File: config.mk
export PLATFORM = ihp-sg13g2
export DESIGN_NAME = config_source_arbiter
export DESIGN_NICKNAME = d
export VERILOG_FILES = /design/src/rtl/cfg_arb_pkg.sv /design/src/rtl/cfg_arb_watchdog.sv /design/src/rtl/config_source_arbiter.sv
export SDC_FILE = /design/constraint.sdc
export NUM_CORES = 1
export LEC_CHECK = 0
export BUFFER_PORTS_ARGS = -buffer_cell sg13g2_buf_2
export CAP_MARGIN = 25
export CORE_UTILIZATION = 35
export DETAILED_ROUTE_END_ITERATION = 10
export PLACE_DENSITY_LB_ADDON = 0.3
export SYNTH_ARGS = -nofsm -noshare
export SYNTH_HDL_FRONTEND = slang
export SYNTH_SLANG_ARGS = --single-unit
File: constraint.sdc
create_clock -name clk -period 1.4 [get_ports clk]
set_input_delay 0.07 -clock clk [delete_from_list [all_inputs] [get_ports clk]]
set_output_delay 0.07 -clock clk [all_outputs]
set_load 0.01 [all_outputs]
File: src/rtl/cfg_arb_pkg.sv
// Shared definitions for the configuration source arbiter.
package cfg_arb_pkg;

  typedef enum logic [2:0] {
    ST_IDLE       = 3'd0,
    ST_GRANT_JTAG = 3'd1,
    ST_GRANT_USB  = 3'd2,
    ST_DONE       = 3'd3,
    ST_ERR        = 3'd4
  } state_t;

  localparam int GRANT_JTAG_BIT = 0;
  localparam int GRANT_USB_BIT  = 1;

  // True while a source owns the config port.
  function automatic logic is_grant(input state_t s);
    return (s == ST_GRANT_JTAG) || (s == ST_GRANT_USB);
  endfunction

endpackage

File: src/rtl/cfg_arb_watchdog.sv
// Stall watchdog: counts enabled cycles since the last clear, saturating.
// expire fires in the cycle whose count update would reach the limit, so
// the owner can change state on that same edge. A limit of 0 never expires.
module cfg_arb_watchdog #(
  parameter int CNT_W = 20
) (
  input  logic             clk,
  input  logic             reset,
  input  logic             clr,
  input  logic             en,
  input  logic [CNT_W-1:0] limit,
  output logic             expire
);

  logic [CNT_W-1:0] cnt_q, cnt_d;
  logic [CNT_W:0]   cnt_inc;

  assign cnt_inc = {1'b0, cnt_q} + {{CNT_W{1'b0}}, 1'b1};
  assign expire  = en && !clr && (limit != '0) && (cnt_inc >= {1'b0, limit});

  // Next count: clear wins over increment; hold at all-ones.
  always_comb begin
    cnt_d = cnt_q;
    if (clr)
      cnt_d = '0;
    else if (en && (cnt_q != '1))
      cnt_d = cnt_inc[CNT_W-1:0];
  end

  // Counter register.
  always_ff @(posedge clk or negedge reset) begin
    if (!reset) cnt_q <= '0;
    else        cnt_q <= cnt_d;
  end

endmodule

File: src/rtl/config_source_arbiter.sv
// Locks the fabric config word port onto one of two word sources (JTAG or
// USB) per session, forwards its words with one cycle of latency, and ends
// the session on the source's finished flag or on a stall timeout.
module config_source_arbiter
  import cfg_arb_pkg::*;
#(
  parameter int WORD_W         = 32,
  parameter int TIMEOUT_CYCLES = 100000,
  parameter int CNT_W          = 20
) (
  input  logic              clk,
  input  logic              reset,
  input  logic              jtag_strobe,
  input  logic [WORD_W-1:0] jtag_data,
  input  logic              jtag_finished,
  input  logic              usb_strobe,
  input  logic [WORD_W-1:0] usb_data,
  input  logic              usb_finished,
  input  logic              rearm,
  output logic              cfg_strobe,
  output logic [WORD_W-1:0] cfg_data,
  output logic [1:0]        grant,
  output logic              busy,
  output logic              cfg_done,
  output logic              timeout_err,
  output logic              conflict,
  output logic [CNT_W-1:0]  word_count
);

  state_t              state_q, state_d;
  logic                cfg_strobe_q, cfg_strobe_d;
  logic [WORD_W-1:0]   cfg_data_q, cfg_data_d;
  logic                conflict_q, conflict_d;
  logic [CNT_W-1:0]    word_count_q, word_count_d, word_count_inc;
  logic                wd_clr, wd_en, wd_expire;
  logic                jtag_elig, usb_elig;

  // A source that has already declared itself finished cannot open a session.
  assign jtag_elig      = jtag_strobe && !jtag_finished;
  assign usb_elig       = usb_strobe  && !usb_finished;
  assign word_count_inc = (word_count_q == '1) ? word_count_q : word_count_q + CNT_W'(1);

  cfg_arb_watchdog #(.CNT_W(CNT_W)) u_watchdog (
    .clk    (clk),
    .reset  (reset),
    .clr    (wd_clr),
    .en     (wd_en),
    .limit  (CNT_W'(TIMEOUT_CYCLES)),
    .expire (wd_expire)
  );

  // Session FSM: grant selection, word forwarding, conflict and end detection.
  always_comb begin
    state_d      = state_q;
    cfg_strobe_d = 1'b0;
    cfg_data_d   = cfg_data_q;
    conflict_d   = conflict_q;
    word_count_d = word_count_q;
    wd_clr       = 1'b0;
    wd_en        = 1'b0;
    case (state_q)
      ST_IDLE: begin
        if (jtag_elig) begin
          state_d      = ST_GRANT_JTAG;
          cfg_strobe_d = 1'b1;
          cfg_data_d   = jtag_data;
          word_count_d = CNT_W'(1);
          wd_clr       = 1'b1;
          // Simultaneous USB word is lost; flag it.
          if (usb_elig) conflict_d = 1'b1;
        end else if (usb_elig) begin
          state_d      = ST_GRANT_USB;
          cfg_strobe_d = 1'b1;
          cfg_data_d   = usb_data;
          word_count_d = CNT_W'(1);
          wd_clr       = 1'b1;
        end
      end
      ST_GRANT_JTAG: begin
        wd_en = 1'b1;
        if (jtag_strobe) begin
          cfg_strobe_d = 1'b1;
          cfg_data_d   = jtag_data;
          word_count_d = word_count_inc;
          wd_clr       = 1'b1;
        end
        if (usb_strobe) conflict_d = 1'b1;
        // finished outranks a same-cycle timeout.
        if (jtag_finished)  state_d = ST_DONE;
        else if (wd_expire) state_d = ST_ERR;
      end
      ST_GRANT_USB: begin
        wd_en = 1'b1;
        if (usb_strobe) begin
          cfg_strobe_d = 1'b1;
          cfg_data_d   = usb_data;
          word_count_d = word_count_inc;
          wd_clr       = 1'b1;
        end
        if (jtag_strobe) conflict_d = 1'b1;
        if (usb_finished)   state_d = ST_DONE;
        else if (wd_expire) state_d = ST_ERR;
      end
      ST_DONE, ST_ERR: begin
        if (rearm) begin
          state_d    = ST_IDLE;
          conflict_d = 1'b0;
        end
      end
      default: state_d = ST_IDLE;
    endcase
  end

  // State and output registers; reset also kills any in-flight strobe.
  always_ff @(posedge clk or negedge reset) begin
    if (!reset) begin
      state_q      <= ST_IDLE;
      cfg_strobe_q <= 1'b0;
      cfg_data_q   <= '0;
      conflict_q   <= 1'b0;
      word_count_q <= '0;
    end else begin
      state_q      <= state_d;
      cfg_strobe_q <= cfg_strobe_d;
      cfg_data_q   <= cfg_data_d;
      conflict_q   <= conflict_d;
      word_count_q <= word_count_d;
    end
  end

  // Status decode from the registered state.
  always_comb begin
    grant                 = '0;
    grant[GRANT_JTAG_BIT] = (state_q == ST_GRANT_JTAG);
    grant[GRANT_USB_BIT]  = (state_q == ST_GRANT_USB);
  end

  assign busy        = is_grant(state_q);
  assign cfg_done    = (state_q == ST_DONE);
  assign timeout_err = (state_q == ST_ERR);
  assign cfg_strobe  = cfg_strobe_q;
  assign cfg_data    = cfg_data_q;
  assign conflict    = conflict_q;
  assign word_count  = word_count_q;

endmodule

# Word-level counts from Yosys, hierarchy flattened
# Cells that the tools add are included.
# classes
addsub,2
order_cmp,1
n_eq_ne,14
muxes,32
reduce_logical,18
# ops
cell,n
20-bit two-way mux,7
32-bit two-way mux,4
32-bit case mux with 3 select lines,1
20-bit case mux with 3 select lines,1
20-bit by 1-bit adder with 21-bit output (second input constant),1
21-bit by 17-bit >= comparator with 1-bit output (second input constant),1
20-bit by 1-bit adder with 20-bit output (second input constant),1
20-bit == test (second input constant),1
20-bit inequality test (second input constant),1
3-bit two-way mux,6
2-bit inequality test (second input constant),7
3-bit case mux with 4 select lines,1
1-bit two-way mux,10
3-bit by 2-bit == test with 1-bit output (second input constant),2
6-bit AND reduction,1
1-bit logical AND,5
1-bit case mux with 4 select lines,1
4-bit AND reduction,1
4-bit nonzero test,1
2-bit OR reduction,2
3-bit by 1-bit == test with 1-bit output (second input constant),1
3-bit == test (second input constant),1
1-bit zero test,3
3-bit zero test,1
6 further kinds,6
# totals
regBits,77
input_bits,71
out_inout_bits,59
wordCells,73

# Depth between registers and ports, before layout
# Gate-level depths: netlist (run 1).
# logic_depth
word_depth,11
mapped_depth,10
ltp_nobuf,6

# By module
# From an unflattened synthesis (run 1), not the netlist that was laid out.
# hier_totals
hier_cells,585
area_unflattened_um2,9483.3
# by_module_without_submodules
mod,instances,cells_each,area_each_um2
config_source_arbiter,1,325,6010.8
cfg_arb_watchdog,1,260,3472.6

# Worst setup path before layout (run 1)
# OpenSTA, ideal clock, no wires.
# synth_path
path_kind,flip-flop to flip-flop
startpoint,register u_watchdog.cnt_q[1]
endpoint,register u_watchdog.cnt_q[16]
arrival_time_ns,1.098
required_ns,1.274
setup_slack_ns,0.175
stages_incl_launch_ff,7
n_path_buf,1
period_less_slack_ns,1.225
cell_sequence,dfrbpq_1 -> nand4_1 -> nor4_2 -> and4_1 -> buf_8 -> nand3_1 -> a21oi_1
# synth_between
elab_chain_len,3
# synth_lines
element,line,source
start: declaration,cfg_arb_watchdog.sv:15,"logic [CNT_W-1:0] cnt_q, cnt_d;"
start signal: assignment,cfg_arb_watchdog.sv:33,else cnt_q <= cnt_d;
20-bit by 1-bit adder with 21-bit output or 20-bit inequality test (tied branches),"cfg_arb_watchdog.sv:18, cfg_arb_watchdog.sv:26",
20-bit two-way mux or 1-bit logical AND (tied branches),cfg_arb_watchdog.sv:26,else if (en && (cnt_q != '1))
20-bit two-way mux or 2-bit nonzero test (tied branches),n/a,
# Parallel ways exist; a longest one is shown, timed or not. The select of a mux whose other input is x is not followed.
# A chain may end at the register's enable or synchronous reset.

# Worst setup path after layout (run 1)
# layout_path
startpoint,register state_q[2]
endpoint,register cfg_data_q[2] (netlist: cfg_data[2])
# layout_between
elab_chain_len,3
# layout_lines
element,line,source
start: declaration,config_source_arbiter.sv:30,"state_t state_q, state_d;"
start signal: assignment,config_source_arbiter.sv:123,state_q <= state_d;
3-bit by 2-bit == test with 1-bit output (tied with other cells),config_source_arbiter.sv:61,case (state_q)
2-bit inequality test (no line) (tied with other cells),n/a,
4-bit AND reduction (no line),n/a,
end signal: assignment,config_source_arbiter.sv:125,cfg_data_q <= cfg_data_d;
end: declaration,config_source_arbiter.sv:32,"logic [WORD_W-1:0] cfg_data_q, cfg_data_d;"
# Parallel ways exist; a longest one is shown, timed or not.

==> flow_metrics.py, run 1 <==
metrics = {
    "worst_hold_path": {
        "holdCritPathClass": "primary input to flop",
        "hold_path_depth": 3,
        "min_to": "cfg_data[25]$_DFFE_PN0P_",
        "worstHoldStart": "jtag_data[25]",
    },
    "clock_tree": {
        "cts_sinks": 77,
        "cts_buffers": 17,
        "clkLatencyLatePin_ns": 0.29,
        "cts_tree": "built",
        "path_clk_slew_ns": 0.03,
        "ctsLongestPathBuffers": 2,
        "htreeDepth": 4,
        "cts-root-buf": "buf_8",
    },
    "final_layout": {
        "drive_above_1_share_pct": 27.6,
        "n_antenna_cell": 0,
        "instances_no_fill": 623,
        "fillCellCount": 1302,
        "area_growth_pct": 29.0,
        "nets": 693,
    },
    "worst_setup_path": {
        "timing.rr.end": "cfg_data[2]$_DFFE_PN0P_",
        "start_kind": "flop",
        "arrival_ns": 1.49,
        "rr_startpoint": "state_q[2]$_DFFE_PN0P_",
        "crit_type": "flop to flop",
        "crit_fanout": 8,
        "r2r_setup_slack_ns": 0.09,
        "critPathCaptureType": "flop",
        "required_ns": 1.57,
        "rr_worst_depth": 7,
    },
    "synthesis": {
        "synth_ff_type": "dfrbpq_1",
        "ys_seq_area_share_pct": 48.3,
        "mappedNetlistArea_um2": 7810,
        "ys_top_cells_by_area": "dfrbpq_1 (48%), mux2_1 (16%), a21oi_1 (3.4%)",
        "ys_types": 31,
        "synth_area_leader_cell": "dfrbpq_1",
        "yosysWarnings": 1,
        "synth_cells": 439,
        "synth_nets": 510,
        "ys_seq_elements": 77,
        "yosysTopAreaCellShare_pct": 48.3,
        "avgSynthCellArea_um2": 17.8,
    },
    "floorplanning": {
        "start_util_pct": 35.6,
        "die_y_um": 184,
        "core_area_um2": 21900,
        "dieArea_um2": 34000,
        "io_pins": 130,
        "floorplan.die.width_um": 184,
        "row_count": 39,
        "taps": 0,
    },
    "detailed_routing": {
        "wl_metal4_um": 533,
        "post-route-drc-count": 0,
        "drtIter0Drc": 174,
        "wl_mm": 16.5,
        "via_per_inst": 6.11,
        "metal2_length_mm": 7.35,
        "ant_nets": 0,
        "wl_metal3_mm": 8.62,
        "vias": 3808,
        "dr.pass1.iters": 4,
        "post_drt_wl_per_cell_um": 26.5,
    },
    "timing": {
        "setup_tns_ns": 0,
        "finalMaxSlewViolations": 0,
        "setup_ws_ns": 0.0896,
        "final_hold_viol_count": 0,
        "min_period_ns": 1.31,
        "max_freq_ghz": 0.763,
        "slew_headroom_pct": 90.2,
        "rsz0062_at_grt": "no",
        "worst_pin_slew_ns": 0.245,
        "fin_crit_sh_pct": 93.6,
        "finalSetupViolations": 0,
        "drv_fanout": 1,
        "skew_ns": 0.00502,
    },
    "global_routing": {
        "grt_max_degree": 17,
        "grt_pass1_vias": 4067,
        "grt_use_total_pct": 6.66,
        "grt-ovfl-total": 0,
        "antenna_found_initial": 0,
        "grt_pass1_wl_mm": 25.9,
    },
    "pwr": {
        "power_density_nw_per_um2": 976,
        "peakVddDrop_uv": 23800,
        "total_power_mw": 9.84,
        "power.leakage_nw": 811,
    },
    "run_status": {
        "violations": "max-fanout violations",
        "status": "finished with violations",
    },
    "run": {
        "drv_cap": 0,
    },
    "placement": {
        "gp_routability_congestion": 0.602,
        "dp_hpwl_mm": 13.2,
        "pre_cts_ws_ns": 0.0734,
        "io_buffers": 129,
        "dp.cells": 598,
    },
}
==> worst max-delay path, stage by stage, from the launching register on <==
cell and delay, ns:
dfrbpq_1 0.21, nor2_1 0.12, and2_1 0.13, a21o_1 0.14, buf_1 0.19, buf_8 0.13, mux2_1 0.16, mux2_1 0.11
==> cells in the mapped netlist (13+ instances only) <==
cell type,instances
nand3_1,17
inv_1,23
nand4_1,17
mux2_1,67
a21oi_1,29
nand2_1,20
buf_2,16
nor3_1,13
o21ai_1,29
nor2_1,29
and4_1,14
dfrbpq_1,77
==> metal layers <==
layer,global-route usage (%),part of all wire [%],up-vias
Metal1,-,-,1999
Metal4,0.106,3.2,0
Metal3,12.3,52,91
Metal2,14.4,45,1718
Metal5,0,0,-
==> kinds of logic after synthesis <==
logic type | synth area share, %
AO/OA/AOI/OAI | 9.42
multiplexers | 15.6
XOR/XNOR | 2.04
buffers and inverters | 5.92
flip-flops | 48.3
AND/OR/NAND/NOR | 18.8
==> power breakdown <==
part           total, mW  switching, mW  internal [mW]
Clock               2.42          0.702           1.71
Sequential          4.16          0.252           3.91
Combinational       3.26           1.53           1.73
Total               9.84           2.48           7.35
==> layout make-up <==
class                           instances  area, um2  area share (%)
Clock buffer                           17        749            7.44
Clock inverter                          3       16.3           0.162
Inverter                               24        132            1.31
Multi-Input combinational cell        306       3600            35.7
Sequential cell                        77       3780            37.5
Timing Repair Buffer                  196       1810            17.9
==> worst max path at each step <==
| stage | to | startpoint | cells after the start |
|---|---|---|---|
| CTS | busy | state_q[1]$_DFFE_PN0P_ | 6 |
| detailed placement | word_count[18]$_DFFE_PN0P_ | state_q[1]$_DFFE_PN0P_ | 8 |
| finish | cfg_data[2]$_DFFE_PN0P_ | state_q[2]$_DFFE_PN0P_ | 7 |
| global route | word_count[7]$_DFFE_PN0P_ | state_q[1]$_DFFE_PN0P_ | 8 |
| global placement | word_count[10]$_DFFE_PN0P_ | state_q[0]$_DFFE_PN0P_ | 7 |
| floorplan | u_watchdog.cnt_q[16]$_DFFE_PN0P_ | u_watchdog.cnt_q[1]$_DFFE_PN0P_ | 6 |
==> through the flow <==
stage                     cell area [um2]  hold WS, ns  utilization, %
after floorplan                      7810        0.151               -
after global placement               9220        0.231            42.0
after detailed placement             9220        0.233            42.0
after CTS                           10000       0.0360            45.7
after global routing                10100       0.0326            45.9
final                               10100       0.0558            45.9
==> flip-flops by register name (all words and copies together), names as in the netlist <==
| signal | count |
|---|---|
| u_watchdog.cnt_q | 20 |
| conflict | 1 |
| word_count | 20 |
| cfg_data | 32 |
| state_q | 3 |
| cfg_strobe | 1 |
==> cells in the final DEF, fill, tap and decap left out, types with 5 or more instances in the layout <==
cell        n
buf_2     137
dfrbpq_1   75
mux2_1     67
buf_1      47
nor2_1     29
a21oi_1    29
o21ai_1    29
inv_1      26
nand2_1    19
nand3_1    17
nand4_1    17
buf_16     16
nor3_1     13
and4_1     13
a22oi_1    10
and2_1      9
xnor2_1     9
a21o_1      8
nor2b_1     6
nand2b_1    6
and3_1      6
nor4_1      6
buf_8       6
buf_4       5
==> timing repair <==
action / 4_1_cts / 5_1_grt
gates resized for setup: 2 / 6
setup endpoints to repair: 1 / 21
hold buffers: 2 / 0
pin swaps: 1 / 4
hold endpoints to repair: 3 / 0
setup buffers: 1 / 2
(Power assumes the default switching activity.)
==> run 2: changes to the inputs <==
--- a/config.mk
+++ b/config.mk
@@ -7,7 +7,7 @@
 export LEC_CHECK = 0
 export BUFFER_PORTS_ARGS = -buffer_cell sg13g2_buf_2
 export CAP_MARGIN = 25
-export CORE_UTILIZATION = 35
+export CORE_UTILIZATION = 41
 export DETAILED_ROUTE_END_ITERATION = 10
 export PLACE_DENSITY_LB_ADDON = 0.3
 export SYNTH_ARGS = -nofsm -noshare
==> run 2 against run 1 <==
- the flow still finishes with violations (max-fanout violations)
- maximum frequency rose by 0.59%
- combinational power rose by 3%
- critical path depth fell by 1
- global-route usage rose by 0.67 points
- sequential power barely moved
- first-iteration DRC count fell by 32%
- wire length rose by 3.7%
- largest cell class unchanged
==> flow_metrics.py, run 2 (synthesized netlist as in run 1, its figures left out) <==
metrics = {
    "final_layout": {
        "final_common_cell": "buf_2",
        "largest_reg_flops": 32,
        "fillCellCount": 1025,
        "final_cell_mix": "buf_2 (141), dfrbpq_1 (76), mux2_1 (67)",
        "seqCellArea_um2": 3770,
        "fin_area_um2": 10300,
        "drive_above_1_share_pct": 26.4,
        "nets": 730,
        "n_antenna_cell": 0,
        "area_growth_pct": 31.6,
        "multi_input_area_um2": 3600,
    },
    "floorplanning": {
        "start_util_pct": 41.7,
        "taps": 0,
        "core_area_um2": 18700,
        "dieArea_um2": 29900,
        "floorplan.die.width_um": 173,
        "io_pins": 130,
        "row_count": 36,
        "die_y_um": 173,
    },
    "detailed_routing": {
        "wl_metal3_mm": 8.48,
        "wl_metal4_um": 223,
        "wl_mm": 17.1,
        "post-route-drc-count": 0,
        "ant_nets": 0,
        "metal2_length_mm": 8.40,
        "via_per_inst": 6.05,
        "post_drt_wl_per_cell_um": 25.9,
        "drtIter0Drc": 119,
        "dr.pass1.iters": 4,
        "vias": 3993,
    },
    "timing": {
        "finalSetupViolations": 0,
        "slew_headroom_pct": 90.1,
        "min_period_ns": 1.30,
        "final_hold_viol_count": 0,
        "drv_fanout": 1,
        "finalMaxSlewViolations": 0,
        "worst_pin_slew_ns": 0.249,
        "max_freq_ghz": 0.768,
        "setup_tns_ns": 0,
        "rsz0062_at_grt": "no",
        "fin_crit_sh_pct": 93.1,
        "skew_ns": 0.00287,
    },
    "pwr": {
        "p_sw_mw": 2.38,
        "combinationalPowerShare_pct": 37.5,
        "total_power_mw": 8.93,
        "p_int_mw": 6.55,
        "peakVddDrop_uv": 8040,
        "pwr-share-clk_pct": 15.9,
        "power_density_nw_per_um2": 868,
        "seq_power_share_pct": 46.6,
        "p_sw_share_pct": 26.7,
        "power.leakage_nw": 600,
    },
    "placement": {
        "io_buffers": 129,
        "postPlaceCellArea_um2": 9220,
        "dp_hpwl_mm": 13.1,
        "gp_routability_congestion": 0.601,
    },
    "clock_tree": {
        "cts_buffers": 17,
        "clkLatencyLatePin_ns": 0.34,
        "htreeDepth": 4,
        "cts_tree": "built",
        "path_clk_slew_ns": 0.03,
        "cts_sinks": 77,
        "ctsLongestPathBuffers": 2,
        "cts-root-buf": "buf_4",
    },
    "worst_setup_path": {
        "start_kind": "flop",
        "rr_startpoint": "u_watchdog.cnt_q[2]$_DFFE_PN0P_",
        "crit_type": "flop to flop",
        "rr_worst_depth": 6,
        "crit_fanout": 5,
        "crit_start": "u_watchdog.cnt_q[2]$_DFFE_PN0P_",
        "required_ns": 1.61,
        "critPathCaptureType": "flop",
        "arrival_ns": 1.52,
    },
    "global_routing": {
        "grt_pass1_vias": 4001,
        "grt_pass1_wl_mm": 25.5,
        "grt_use_total_pct": 7.32,
        "grt-ovfl-total": 0,
        "antenna_found_initial": 0,
        "grt_max_degree": 17,
    },
    "run": {
        "drv_cap": 0,
    },
    "worst_hold_path": {
        "hold_path_depth": 3,
        "holdCritPathClass": "primary input to flop",
        "worstHoldStart": "jtag_data[9]",
    },
    "run_status": {
        "violations": "max-fanout violations",
        "status": "finished with violations",
    },
}
==> run 2: cell count changes in the layout (fill, tap and decap cells not counted), moves of 2 or more <==
| cell | delta |
|---|---|
| buf_2 | +4 |
| buf_16 | -16 |
| buf_8 | +15 |
| dlygate4sd3_1 | +33 |
| buf_1 | +2 |
==> run 2: worst paths after layout <==
path	end	slack, ns
setup / recovery	u_watchdog.cnt_q[16]$_DFFE_PN0P_	0.1
hold / removal	cfg_data[9]$_DFFE_PN0P_	0.01
setup reg to reg	u_watchdog.cnt_q[16]$_DFFE_PN0P_	0.1
hold reg to reg	u_watchdog.cnt_q[10]$_DFFE_PN0P_	0.30
max in group asynchronous	u_watchdog.cnt_q[7]$_DFFE_PN0P_	0.98
min in group asynchronous	cfg_data[17]$_DFFE_PN0P_	0.09
==> run 2: repair_timing <==
item / 4_1_cts / 5_1_grt
hold buffers: 9 / 26
hold endpoints to repair: 8 / 17
endpoints found under the setup margin: 2 / 40
gates resized for setup: 3 / 7
pin swaps: 1 / 4
setup buffers: 1 / 4
==> run 2: layout make-up <==
type	count	share of cell area, %
Clock inverter	3	0.159
Multi-Input combinational cell	306	35.0
Timing Repair Buffer	233	23.0
Clock buffer	17	3.81
Inverter	24	1.31
Sequential cell	77	36.7
==> run 2: critical path: stages (launching register included) <==
cell	delay (ns)
dfrbpq_1	0.21
nand4_1	0.13
buf_2	0.12
nor4_2	0.22
and4_1	0.30
nand3_1	0.11
a21oi_1	0.08
==> run 2: power groups by stage <==
stage	logic [mW]	registers (mW)	clock network, mW
after floorplan	1.91	4.26	0
after global placement	3.16	4.18	0
after detailed placement	3.22	4.19	0
after CTS	3.27	4.17	1.46
after global routing	3.65	4.22	1.54
final	3.35	4.16	1.42
==> run 2: layer usage <==
metal / up-vias / global-route usage [%] / share of wire (%)
Metal1: 2069 / - / -
Metal5: - / 0 / 0
Metal3: 50 / 13.0 / 50
Metal2: 1874 / 16.6 / 49
Metal4: 0 / 0 / 1.3
==> run 2: metrics by stage <==
step / setup WS (ns) / util, % / cells / hold slack [ns]
3_3_place_gp: 0.0672 / 49.2 / 600 / 0.234
6_report: 0.0973 / 54.8 / 660 / 0.0146
2_1_floorplan: 0.175 / - / 439 / 0.151
3_5_place_dp: 0.00360 / 49.2 / 600 / 0.234
4_1_cts: 0.0161 / 52.3 / 630 / 0.000476
5_1_grt: 0.000863 / 54.8 / 660 / -0.00275
